## src/rtl/rv_mdu.sv

```systemverilog
// Iterative RV32M multiply/divide unit: radix-2 shift-add multiply and restoring divide.
// Fixed latency of XLEN+3 cycles from an accepted start to the done pulse.
module rv_mdu #(
   parameter int unsigned XLEN = 32
) (
   input  logic            clk,
   input  logic            rst,
   input  logic            start,
   input  logic [2:0]      funct3,
   input  logic [XLEN-1:0] opa,
   input  logic [XLEN-1:0] opb,
   output logic            busy,
   output logic            done,
   output logic [XLEN-1:0] result
);

   localparam int unsigned CntW = $clog2(XLEN);

   typedef enum logic [2:0] {StIdle, StPrep, StCalc, StFix, StDone} state_e;

   state_e              state_q, state_d;
   logic [2:0]          op_q;
   logic [XLEN-1:0]     a_q, b_q, result_q;
   logic                sign_a_q, sign_b_q;
   logic [2*XLEN-1:0]   acc_q;
   logic [CntW-1:0]     cnt_q;

   logic                accept, last_iter, is_div;
   logic                a_signed, b_signed, neg_a, neg_b;
   logic [XLEN-1:0]     mag_a, mag_b;
   logic [XLEN:0]       mul_sum, rem_sh, div_diff;
   logic [2*XLEN-1:0]   mul_next, div_next, prod;
   logic [XLEN-1:0]     quo, rem, fix_result;
   logic                q_neg;

   assign accept    = start && ((state_q == StIdle) || (state_q == StDone));
   assign last_iter = (cnt_q == CntW'(XLEN - 1));
   assign is_div    = op_q[2];

   always_comb begin
      state_d = state_q;
      unique case (state_q)
         StIdle:  if (accept) state_d = StPrep;
         StPrep:  state_d = StCalc;
         StCalc:  if (last_iter) state_d = StFix;
         StFix:   state_d = StDone;
         StDone:  state_d = accept ? StPrep : StIdle;
         default: state_d = StIdle;
      endcase
   end

   always_ff @(posedge clk) begin
      if (rst) state_q <= StIdle;
      else     state_q <= state_d;
   end

   // Operand signedness; MULHSU treats only rs1 as signed.
   always_comb begin
      a_signed = 1'b0;
      b_signed = 1'b0;
      unique case (op_q)
         3'd0, 3'd1, 3'd4, 3'd6: begin
            a_signed = 1'b1;
            b_signed = 1'b1;
         end
         3'd2:    a_signed = 1'b1;
         default: ;
      endcase
   end

   assign neg_a = a_signed && a_q[XLEN-1];
   assign neg_b = b_signed && b_q[XLEN-1];
   assign mag_a = neg_a ? -a_q : a_q;
   assign mag_b = neg_b ? -b_q : b_q;

   // Multiply: low half of acc holds the multiplier, high half the partial product.
   assign mul_sum  = {1'b0, acc_q[2*XLEN-1:XLEN]} + {1'b0, (acc_q[0] ? a_q : {XLEN{1'b0}})};
   assign mul_next = {mul_sum, acc_q[XLEN-1:1]};

   // Divide: high half is the partial remainder, low half shifts dividend out / quotient in.
   assign rem_sh   = {acc_q[2*XLEN-1:XLEN], acc_q[XLEN-1]};
   assign div_diff = rem_sh - {1'b0, b_q};
   assign div_next = div_diff[XLEN]
                   ? {rem_sh[XLEN-1:0], acc_q[XLEN-2:0], 1'b0}
                   : {div_diff[XLEN-1:0], acc_q[XLEN-2:0], 1'b1};

   assign prod  = (sign_a_q ^ sign_b_q) ? -acc_q : acc_q;
   assign quo   = acc_q[XLEN-1:0];
   assign rem   = acc_q[2*XLEN-1:XLEN];
   // b_q holds the divisor magnitude here, so this also suppresses negation on divide-by-zero.
   assign q_neg = (sign_a_q ^ sign_b_q) && (b_q != {XLEN{1'b0}});

   always_comb begin
      fix_result = {XLEN{1'b0}};
      unique case (op_q)
         3'd0:             fix_result = prod[XLEN-1:0];
         3'd1, 3'd2, 3'd3: fix_result = prod[2*XLEN-1:XLEN];
         3'd4, 3'd5:       fix_result = q_neg ? -quo : quo;
         3'd6, 3'd7:       fix_result = sign_a_q ? -rem : rem;
         default:          fix_result = {XLEN{1'b0}};
      endcase
   end

   always_ff @(posedge clk) begin
      if (rst) begin
         op_q     <= 3'd0;
         a_q      <= {XLEN{1'b0}};
         b_q      <= {XLEN{1'b0}};
         sign_a_q <= 1'b0;
         sign_b_q <= 1'b0;
         acc_q    <= {2*XLEN{1'b0}};
         cnt_q    <= {CntW{1'b0}};
         result_q <= {XLEN{1'b0}};
      end else begin
         unique case (state_q)
            StIdle, StDone: begin
               if (accept) begin
                  op_q <= funct3;
                  a_q  <= opa;
                  b_q  <= opb;
               end
            end
            StPrep: begin
               sign_a_q <= neg_a;
               sign_b_q <= neg_b;
               a_q      <= mag_a;
               b_q      <= mag_b;
               acc_q    <= is_div ? {{XLEN{1'b0}}, mag_a} : {{XLEN{1'b0}}, mag_b};
               cnt_q    <= {CntW{1'b0}};
            end
            StCalc: begin
               acc_q <= is_div ? div_next : mul_next;
               cnt_q <= cnt_q + CntW'(1);
            end
            StFix:   result_q <= fix_result;
            default: ;
         endcase
      end
   end

   assign busy   = (state_q == StPrep) || (state_q == StCalc) || (state_q == StFix);
   assign done   = (state_q == StDone);
   assign result = result_q;

endmodule
```

## config.mk

```make
export PLATFORM = asap7
export DESIGN_NAME = rv_mdu
export DESIGN_NICKNAME = d
export VERILOG_FILES = /design/src/rtl/rv_mdu.sv
export SDC_FILE = /design/constraint.sdc
export NUM_CORES = 1
export LEC_CHECK = 0
export ABC_AREA = 1
export BUFFER_PORTS_ARGS = -buffer_cell BUFx2_ASAP7_75t_R
export CORE_ASPECT_RATIO = 0.9
export CORE_MARGIN = 1
export CORE_UTILIZATION = 60
export CORNER = TC
export CTS_CLUSTER_DIAMETER = 5
export DETAILED_ROUTE_END_ITERATION = 7
export GPL_TIMING_DRIVEN = 0
export PLACE_DENSITY_LB_ADDON = 0.05
export SETUP_SLACK_MARGIN = 20.0
export SLEW_MARGIN = 20
export SYNTH_ARGS = -nofsm -noshare
export SYNTH_HDL_FRONTEND = slang
export SYNTH_SLANG_ARGS = --single-unit
```

## constraint.sdc

```tcl
# times in ps, capacitances in fF
create_clock -name clk -period 1005 [get_ports clk]
set_clock_uncertainty 5 [all_clocks]
set_input_delay 150.75 -clock clk [delete_from_list [all_inputs] [get_ports clk]]
set_output_delay 150.75 -clock clk [all_outputs]
set_load 3 [all_outputs]
```

======== Word-level counts from Yosys, hierarchy flattened ========
Index checks and enable logic that the tools add are counted.
storage, ports and cells
  memories kept ........................... 0
  memory bits (writable) .................. 0
  output and inout port bits .............. 34
  bits in read-only memories .............. 0
  bits in registers ....................... 173
  logic and storage cells ................. 76
  latch bits .............................. 0
  bits of input ports ..................... 70
cells by class
  reduce and logical (&&, ||, !) cells .... 21
  divide/modulo/power cells ............... 0
  equal/unequal tests ..................... 15
  multiply operators ...................... 0
  mux-type cells .......................... 22
  bitwise logic cells ..................... 1
  shifts and indexed selects .............. 0
  $add $sub $neg .......................... 8
  magnitude comparators ................... 0
operators by type and width
  cell                                            count
  2-to-1 mux 32 bit                               8
  2-to-1 mux 64 bit                               3
  negator 32 bit                                  4
  one-hot mux 32 bit (2 select lines)             2
  one-hot mux 32 bit (4 select lines)             1
  one-hot mux 64 bit (2 select lines)             1
  negator 64 bit                                  1
  adder 32 x 32 -> 33 bit                         1
  subtractor 33 x 32 -> 33 bit                    1
  nonzero test 32 bit                             1
  == test 3 bit (second input constant)           5
  one-hot mux 3 bit (5 select lines)              1
  == test 3 x 2 -> 1 bit (second input constant)  4
  one-hot mux 5 bit (2 select lines)              1
  == test 3 x 1 -> 1 bit (second input constant)  2
  zero test 3 bit                                 2
  2-to-1 mux 3 bit                                2
  != test 2 bit (second input constant)           3
  AND reduction 2 bit                             3
  OR reduction 2 bit                              3
  adder 5 x 1 -> 5 bit (second input constant)    1
  == test 5 bit (second input constant)           1
  OR reduction 5 bit                              1
  logical AND 1 bit                               4
  other kinds (6)                                 11

======== Depth between registers and ports, before layout ========
Gate-level depths: netlist of the first run.
  depth in word-level cells ............... 7
  gate-level depth with buffers ........... 17

======== Worst setup path after synthesis of the first run ========
No wires, ideal clock.
  path kind ............................... reg-to-reg
  from .................................... register acc_q[31]
  to ...................................... register acc_q[46]
  clock period less this slack ............ 423.4 ps
  required time ........................... 978.5 ps
  path slack .............................. 581.6 ps
  arrival time ............................ 396.9 ps
  cell stages (with the launch flop) ...... 16
  path through ............................ DFFHQNx1 -> BUFx2 -> INVx1 -> NOR2x1 -> FAx1 -> OAI21x1 -> AOI21x1 -> NAND2x1 -> AOI21x1 -> OAI21x1 -> NAND2x2 -> XOR2x2 -> BUFx12f -> AND3x1 -> OAI21x1 -> AOI21x1
on the way
  cells in the longest elaborated chain, start to end .. 4
ends and longest elaborated chain
  element                              line  source
  start, declared                      25    logic [2*XLEN-1:0] acc_q;
  start signal, assigned               111   acc_q <= {2*XLEN{1'b0}};
  start signal, assigned               128   acc_q <= is_div ? {{XLEN{1'b0}}, mag_a} : {{XLEN{1'b0}}, mag_b};
  start signal, assigned               132   acc_q <= is_div ? div_next : mul_next;
  subtractor 33 x 32 -> 33 bit         82    assign div_diff = rem_sh - {1'b0, b_q};
  2-to-1 mux 64 bit                    84    ? {rem_sh[XLEN-1:0], acc_q[XLEN-2:0], 1'b0}
  2-to-1 mux 64 bit                    132
  one-hot mux 64 bit (2 select lines)  115   unique case (state_q)
No other way between the ends.
A chain may end at the register's enable or synchronous reset.

======== Worst setup path in the final report of the first run ========
  from .................................... register acc_q[31]
  to ...................................... register acc_q[39]
The elaborated chain is that of the path after synthesis.

==> results of run 1 <==
## placed cells by master, fill, tap and decap left out, types with 106 or more instances in the layout
master    Yosys  layout
AO21x1      268     268
DFFHQNx1    173     173
BUFx2       125     227
NOR2x1      287     287
INVx1       382     382
NAND2x1     315     315
XOR2x2      156     156
OR3x1       106     106
AND2x2      140     140
AOI21x1     283     283
OAI21x1     260     260
OA21x2      163     163
## flip-flops by register name (all words and copies together) (netlist names)
register  flops
sign_a_q      1
acc_q        64
b_q          32
sign_b_q      1
op_q          3
a_q          32
result       32
state_q       3
cnt_q         5
## where the power goes
group	internal (W)	switching, W	total [W]	leakage [nW]
clock network	0.000129	0.000122	0.000251	11.7
logic	0.000359	0.000567	0.000927	301
registers	0.000245	0.0000294	0.000275	38.4
total	0.000733	0.000719	0.00145	351
## synthesized netlist by cell type (all sizes together) (5+ instances only)
cell type,number,share of area (%)
OAI22,5,0.22
INV,397,5.3
OA21,163,5.0
AO21,268,7.1
OR3,106,2.8
NAND3,36,1.8
AO221,5,0.22
AOI22,7,0.31
DFFHQN,173,15
NOR2,297,8.0
NOR3,10,0.49
XNOR2,24,1.2
AOI21,283,10
OR2,7,0.19
AO22,63,2.5
AND3,97,2.6
AND4,14,0.44
BUF,189,5.2
NAND2,329,9.0
AND2,143,3.8
OA211,33,1.2
OAI21,260,9.2
XOR2,156,7.6
## kinds of logic after synthesis
family / Yosys count / share of synthesized area (%)
buffers and inverters: 586 / 10.5
xor gates and xnor gates: 180 / 8.77
DFF: 173 / 15.3
AOI/OAI and AO/OA: 1091 / 36.0
and+or+nand+nor: 1044 / 29.3
adders and majority gates: 3 / 0.163
## worst paths after layout
path,start,endpoint,slack (ps),cells after the start
hold reg to reg,result[0],result[0],58,1
hold / removal,result[0],result[0],58,1
setup / recovery,acc_q[31],acc_q[39],489,17
setup reg to reg,acc_q[31],acc_q[39],489,17
## per-stage QoR
step / power [W] / area (sq um) / hold WS [ps] / worst slack, ps / cells
detailed placement: 0.00118 / 342 / 57.8 / 508 / 3343
global placement: 0.00118 / 342 / 57.9 / 512 / 3343
global route: 0.00148 / 352 / 58.3 / 480 / 3375
floorplan: 0.00104 / 330 / 53.7 / 582 / 3077
finish: 0.00145 / 352 / 58.3 / 489 / 3375
CTS: 0.00143 / 352 / 58.1 / 501 / 3375
## worst max-delay path: stages (launching register included)
cell      delay [ps]
DFFHQNx1          49
BUFx2             37
INVx1             45
NOR2x1            30
FAx1              42
INVx1             24
AOI21x1           23
OAI21x1           18
OAI21x1           26
NAND2x1           19
AOI21x1           16
OAI21x1           17
NAND2x2           39
BUFx6f            35
NAND2x1           14
AOI21x1           17
OAI21x1           13
AOI21x1           13
## area by class of cell
class,instances,share of cell area [%]
Clock inverter,15,1.23
Tap cell,164,1.36
Inverter,397,5.01
Clock buffer,17,1.51
Buffer,189,4.86
Sequential cell,173,14.3
Multi-Input combinational cell,2318,69.6
Timing Repair Buffer,102,2.11
## layer usage
layer  vias up  wire length (um)
M7           -                20
M6           4                40
M5          36               561
M4         366              2530
M3        3038              4550
M2       15500              3780
M1       10400                 -
==> reports/results.txt, run 1 <==
Ratio of cells with drive above 1 in the final layout: 27.6%
Area of the multi-input gates: 245 sq um
Total detailed-routing wirelength: 11.5 mm
Most crowded layer after global routing: M2
Hold Vio Cnt, Final: 0
# IOs: 104
Die area: 648 sq um
Worst VDD drop: 0.00216 V
Synth warn: 1
Initial DRC count: 642
Number of global-route vias before repair: 24,600
Fill count: 3,169
WL/cell: 3.40 um
CP Class: reg -> reg
Slew headroom: 56.1%
GRT overflow: 0
MaxCap Viol Count: 0
Ant. Diodes: 0
Placer Congestion: 0.697
Status: completed
M4 usage: 14.6%
CTS clk-pin slew, worst paths: 19 ps
Seq/Total Area, Yosys: 15.3%
Post-synth top flop: DFFHQNx1
Antenna Nets Post-Route: 0
Number of vias per cell: 8.69
Setup Viol. Count Final: 0
Final max-slew violation count: 0
M2 usage: 48.0%
Clock buffer depth: 2
FF+latch count, synth: 173
M3 global-route usage: 34.9%
TritonRoute pass-1 iters: 4
Hold buffers post-CTS: 0
Crit path DAT: 580 ps
Min cycle time layout: 516 ps
Core area: 546 sq um
Yosys cell types: 46
Row count: 82
TritonCTS Sinks: 173
Synthesized cell area: 330 sq um
Drc violations: 0
Area grow syn2layout: 6.61%
Worst Hold Class: reg -> reg
Width of the chip: 26.7 um
Post-synth ARST share: 0%
CP startpoint kind: flop
Fmax achieved: 1940 MHz
CTS Buf Count: 17
Critical Path Sink Type: flop
Postcts setup bufs: 0
Ratio of final minimum period to clock period: 51.3%
CTS tree: done
Htree depth: 4
CTS root buffer: BUFx8
Worst EP required: 1069 ps
Total track usage: 21.0%
Die Y: 24.3 um
DP HPWL: 9.46 mm
Register area: 50.4 sq um
Synth Net Count: 3,149
Final Net Count: 3,270
Port Buffer Count: 102
Syn avg cell area: 0.107 sq um
Crit-path max FO: 10
Worst-margin pin slew: 140 ps
Util after Layout: 64.4%
Leak: 351 nW
Routed vias: 29,300
First-pass GRT wire length: 15.8 mm
PD cells: 4130 nW/um^2
Fin Setup TNS: 0 ps
Synthesized instance count: 3,077
Worst-Skew Late Latency: 90 ps
Unrepaired setup endpoints after global routing: false
Largest net degree at the start of global routing: 22
Starting Density: 60.4%
# resized after CTS: 0
Power figures use the tool's default switching activity.
==> run 2: changes to the inputs <==
CORE_UTILIZATION = 58   (was 60)
clock period = 426 ps   (was 1005 ps; I/O delays follow)
==> reports/results.txt, run 2 (synthesized netlist as in run 1, its figures left out) <==
Status: completed
# IOs: 104
M3 WL: 4.86 mm
Max reg flops: 64
Non-Filler Instances: 3,532
Number of global-route vias before repair: 25,500
CTS Buf Count: 17
Critical Path Sink Type: flop
M4 Wirelength: 2.63 mm
Ant. Diodes: 0
Clock buffer depth: 2
Final Net Count: 3,383
Worst EP required: 492 ps
CTS clk-pin slew, worst paths: 17 ps
Reg with most FFs: acc_q
First-pass GRT wire length: 16.4 mm
Min cycle time layout: 422 ps
Commonest non-fill, non-tap cell in the layout: INVx1
Final max-slew violation count: 0
Bufs and invs on worst path: 2
DP HPWL: 9.59 mm
Crit-path slowest cell: DFFHQNx1
Htree depth: 4
CTS root buffer: BUFx8
CP startpoint kind: flop
Leak: 383 nW
Die area: 669 sq um
Worst-margin pin slew: 111 ps
Fin Hold WS: 8.46 ps
CP Class: reg -> reg
TritonRoute pass-1 iters: 5
Hold Vio Cnt, Final: 0
Setup Viol. Count Final: 0
Slew headroom: 65.4%
Largest delay share family, worst path: compound AO/OA/AOI/OAI gates
TritonCTS Sinks: 173
Starting Density: 58.7%
Routed vias: 30,100
Dpl ws: -52.0 ps
Largest net degree at the start of global routing: 22
MaxCap Viol Count: 0
Total track usage: 20.9%
Drc violations: 0
Worst Hold Class: in -> reg
GRT overflow: 0
M2 Routed Length: 3.82 mm
Crit path DAT: 489 ps
Area grow syn2layout: 11.9%
Ratio of cells with drive above 1 in the final layout: 32.7%
Number of instances in the placed design: 3,387
Width of the chip: 27.2 um
Crit-path max FO: 6
Row count: 83
Reg-to-reg slack, setup: 4 ps
Total detailed-routing wirelength: 11.9 mm
WL/cell: 3.38 um
Port Buffer Count: 102
Unrepaired setup endpoints after global routing: true
Max Used Layer: M7
PD cells: 9770 nW/um^2
Placer Congestion: 0.682
Worst-Skew Late Latency: 90 ps
Ratio of final minimum period to clock period: 99.1%
Number of vias per cell: 8.53
Core area: 563 sq um
Critical Path, Cell by Cell: BUFx6f -> NOR2x2 -> FAx1 -> OAI21x1 -> AOI21x1 -> NAND2x1 -> AOI21x1 -> OAI21x1 -> NAND2x2 -> XOR2x2 -> BUFx6f -> NOR2x2 -> NOR2x1 -> OAI21x1 -> AOI21x1
Initial DRC count: 541
Crit path largest cell delay: 55 ps
Fmax achieved: 2370 MHz
Final worst slack: 3.75 ps
Die Y: 24.6 um
CTS tree: done
Most frequent cells in the layout: INVx1, NAND2x1, AOI21x1, NOR2x1, AO21x1
Worst VDD drop: 0.00568 V
Antenna Nets Post-Route: 0
[run 2: cell count changes in the layout (fill, tap and decap cells not counted), sizes merged]
cell     before  now
BUF         308  420
INV         401  404
CKINVDC      11    9
[run 2: path summary, 6_finish.rpt]
kind / from / endpoint / cells past startpoint
hold reg to reg: result[0] / result[0] / 1
hold / removal: opa[0] / a_q[0] / 3
setup reg to reg: b_q[0] / acc_q[59] / 15
setup / recovery: b_q[0] / acc_q[59] / 15
[run 2: layer usage]
layer	vias up	track usage, %
M7	-	0.366
M6	4	0.325
M5	54	5.97
M4	356	15.5
M3	3053	35.2
M2	16000	46.7
M1	10600	-
[run 2: timing repair]
item | CTS | global route
endpoints found under the hold margin | 8 | 0
hold buffers | 8 | 0
pin swaps | 52 | 72
gates resized for setup | 109 | 71
setup endpoints to repair | 109 | 84
setup buffers | 56 | 43
gates cloned | 3 | 3
[run 2: where the power goes]
group / switching (W) / leakage [nW] / internal, W / total [W]
sequential: 0.0000700 / 38.6 / 0.000578 / 0.000648
combinational: 0.00141 / 333 / 0.000951 / 0.00237
clock: 0.000292 / 11.7 / 0.000303 / 0.000595
total: 0.00178 / 383 / 0.00183 / 0.00361
[run 2: stage by stage]
step | setup TNS, ps | total power [W] | area, sq um | utilization (%)
after floorplan | 0 | 0.00245 | 330 | -
after global placement | -2084 | 0.00278 | 344 | 61.1
after detailed placement | -2112 | 0.00280 | 344 | 61.1
after CTS | 0 | 0.00347 | 362 | 64.4
after global routing | -31.8 | 0.00367 | 369 | 65.7
final | 0 | 0.00361 | 369 | 65.7
[run 2: area by class of cell]
cell class,count,area (sq um)
multi-input combinational,2318,248
clock buffer,17,5.31
timing repair buffer,214,17.9
tap,208,6.07
clock inverter,15,3.99
timing repair inverter,1,0.0875
buffer,189,18.8
sequential,173,50.5
fill,3220,193
inverter,397,18.4
[run 2: worst min-delay path, stage by stage]
cell and delay, ps:
BUFx2 15, BUFx2 17, OA21x2 22
==> run 3: changes to the inputs <==
clock period = 385 ps   (was 426 ps; I/O delays follow)
==> reports/results.txt, run 3 (synthesized netlist as in run 1, its figures left out) <==
Min cycle time layout: 420 ps
M4 Wirelength: 2.60 mm
Worst-Skew Late Latency: 89 ps
Total detailed-routing wirelength: 12.0 mm
Setup Viol. Count Final: 82
Worst EP required: 447 ps
Port Buffer Count: 102
Crit path largest cell delay: 53 ps
Number of vias per cell: 8.44
# IOs: 104
Most frequent cells in the layout: INVx1, AOI21x1, NAND2x1, NOR2x1, AO21x1
Final max-slew violation count: 0
Total track usage: 21.1%
Reg2reg end: acc_q[55]
Area grow syn2layout: 14.9%
Worst R2R Path Depth: 17
CTS tree: done
Clock buffer depth: 2
Drc violations: 0
Reg with most FFs: acc_q
Dpl ws: -93.7 ps
Area of the multi-input gates: 249 sq um
Clk pwr share: 16.0%
Leak: 401 nW
Initial DRC count: 652
Hold Vio Cnt, Final: 0
Failing checks: negative setup slack
M3 WL: 4.88 mm
Cell Int Power: 0.00218 W
M2 Routed Length: 3.91 mm
Worst hold path startpoint: funct3[0]
Unrepaired setup endpoints after global routing: true
Number of instances in the placed design: 3,387
Final Net Count: 3,438
Combinational Power Share: 66.8%
First-pass GRT wire length: 16.6 mm
Worst Hold Class: in -> reg
Crit-path slowest cell: DFFHQNx1
Die area: 669 sq um
Commonest non-fill, non-tap cell in the layout: INVx1
Seq pwr share: 17.2%
Core area: 563 sq um
Non-Filler Instances: 3,587
Max reg flops: 64
MaxCap Viol Count: 0
Register area: 50.5 sq um
CTS Buf Count: 17
TritonCTS Sinks: 173
GRT overflow: 0
Status: complete, but fails checks
Fin Hold WS: 5.64 ps
Setup crit start: acc_q[31]
DP HPWL: 9.61 mm
CP startpoint kind: flop
Hold endpoint: op_q[0]
PD cells: 11,000 nW/um^2
Crit-path max FO: 7
Switching share of power: 47.8%
Starting Density: 58.7%
Reg-to-reg slack, setup: -35 ps
Slew headroom: 64.9%
WL/cell: 3.35 um
Ant. Diodes: 0
CP Class: reg -> reg
Final worst slack: -34.9 ps
TritonRoute pass-1 iters: 4
Width of the chip: 27.2 um
Critical Path Sink Type: flop
Bufs and invs on worst path: 4
Die Y: 24.6 um
Largest net degree at the start of global routing: 21
Worst VDD drop: 0.00703 V
Largest delay share family, worst path: compound AO/OA/AOI/OAI gates
Ratio of cells with drive above 1 in the final layout: 34.4%
Crit path DAT: 482 ps
Antenna Nets Post-Route: 0
Row count: 83
Hold Path Depth: 3
CTS root buffer: BUFx8
Switching power: 0.00200 W
Fill count: 3,034
Number of global-route vias before repair: 25,700
Fmax achieved: 2380 MHz
Ratio of final minimum period to clock period: 109%
Routed vias: 30,300
Critical Path, Cell by Cell: BUFx6f -> INVx6 -> NOR2x2 -> FAx1 -> INVx1 -> AOI21x1 -> OAI21x1 -> OAI21x1 -> NAND2x1 -> AOI21x1 -> OAI21x1 -> NAND2x2 -> BUFx6f -> OAI21x1 -> NOR2x1 -> OAI21x1 -> AOI21x1
Total power: 0.00418 W
Htree depth: 4
CTS clk-pin slew, worst paths: 16 ps
Worst-margin pin slew: 112 ps
Worst path most repeated cell: OAI21x1
Placer Congestion: 0.676
Worst r2r src: acc_q[31]
-- run 3: changes by cell type in the layout (fill, tap and decap cells not counted), sizes merged --
cell | previous run | this run
BUF | 420 | 476
INV | 404 | 400
CKINVDC | 9 | 12
-- run 3: worst max path at each step --
stage / endpoint / cells past startpoint / slack (ps)
floorplan: acc_q[35] / 15 / -15
global placement: acc_q[35] / 13 / -94
detailed placement: acc_q[53] / 14 / -94
CTS: acc_q[59] / 17 / -30
global route: acc_q[61] / 17 / -44
finish: acc_q[55] / 17 / -35
-- run 3: repair_timing --
item	CTS	global route
pin swaps	148	79
resized for setup	197	24
setup buffers	118	31
gates cloned	9	0
endpoints found under the hold margin	8	0
hold buffers	11	0
endpoints found under the setup margin	150	117
-- run 3: area by class of cell --
type / count / share of cell area (%)
multi-input combinational: 2318 / 65.8
sequential: 173 / 13.3
timing repair inverter: 1 / 0.0269
clock buffer: 18 / 1.51
buffer: 189 / 5.30
inverter: 397 / 4.87
tap: 208 / 1.60
timing repair buffer: 269 / 6.45
clock inverter: 14 / 1.15
-- run 3: metal layers --
layer | up-vias | share of wire (%) | GRT usage (%)
M3 | 3061 | 41 | 35.5
M7 | - | 0.12 | 0.208
M5 | 58 | 4.4 | 6.50
M1 | 10700 | - | -
M4 | 332 | 22 | 15.1
M6 | 2 | 0.73 | 1.17
M2 | 16100 | 33 | 47.3
-- run 3: tightest hold or removal path, cell delays in order --
cell,delay [ps]
BUFx2,15
BUFx2,17
OA21x2,22
-- run 3: power groups by stage --
| stage | Sequential (W) | Clock, W | Combinational (W) |
|---|---|---|---|
| finish | 0.000717 | 0.000668 | 0.00279 |
| global route | 0.000719 | 0.000685 | 0.00285 |
| CTS | 0.000715 | 0.000666 | 0.00268 |
| detailed placement | 0.000734 | 0 | 0.00240 |
| global placement | 0.000733 | 0 | 0.00238 |
| floorplan | 0.000718 | 0 | 0.00203 |
-- run 3: through the flow --
step | TNS (ps) | instance area (sq um) | utilization, %
6_report | -1833 | 379 | 67.4
5_1_grt | -2461 | 379 | 67.4
4_1_cts | -1370 | 376 | 66.7
3_5_place_dp | -6376 | 346 | 61.4
3_3_place_gp | -6144 | 346 | 61.4
2_1_floorplan | -296 | 332 | -
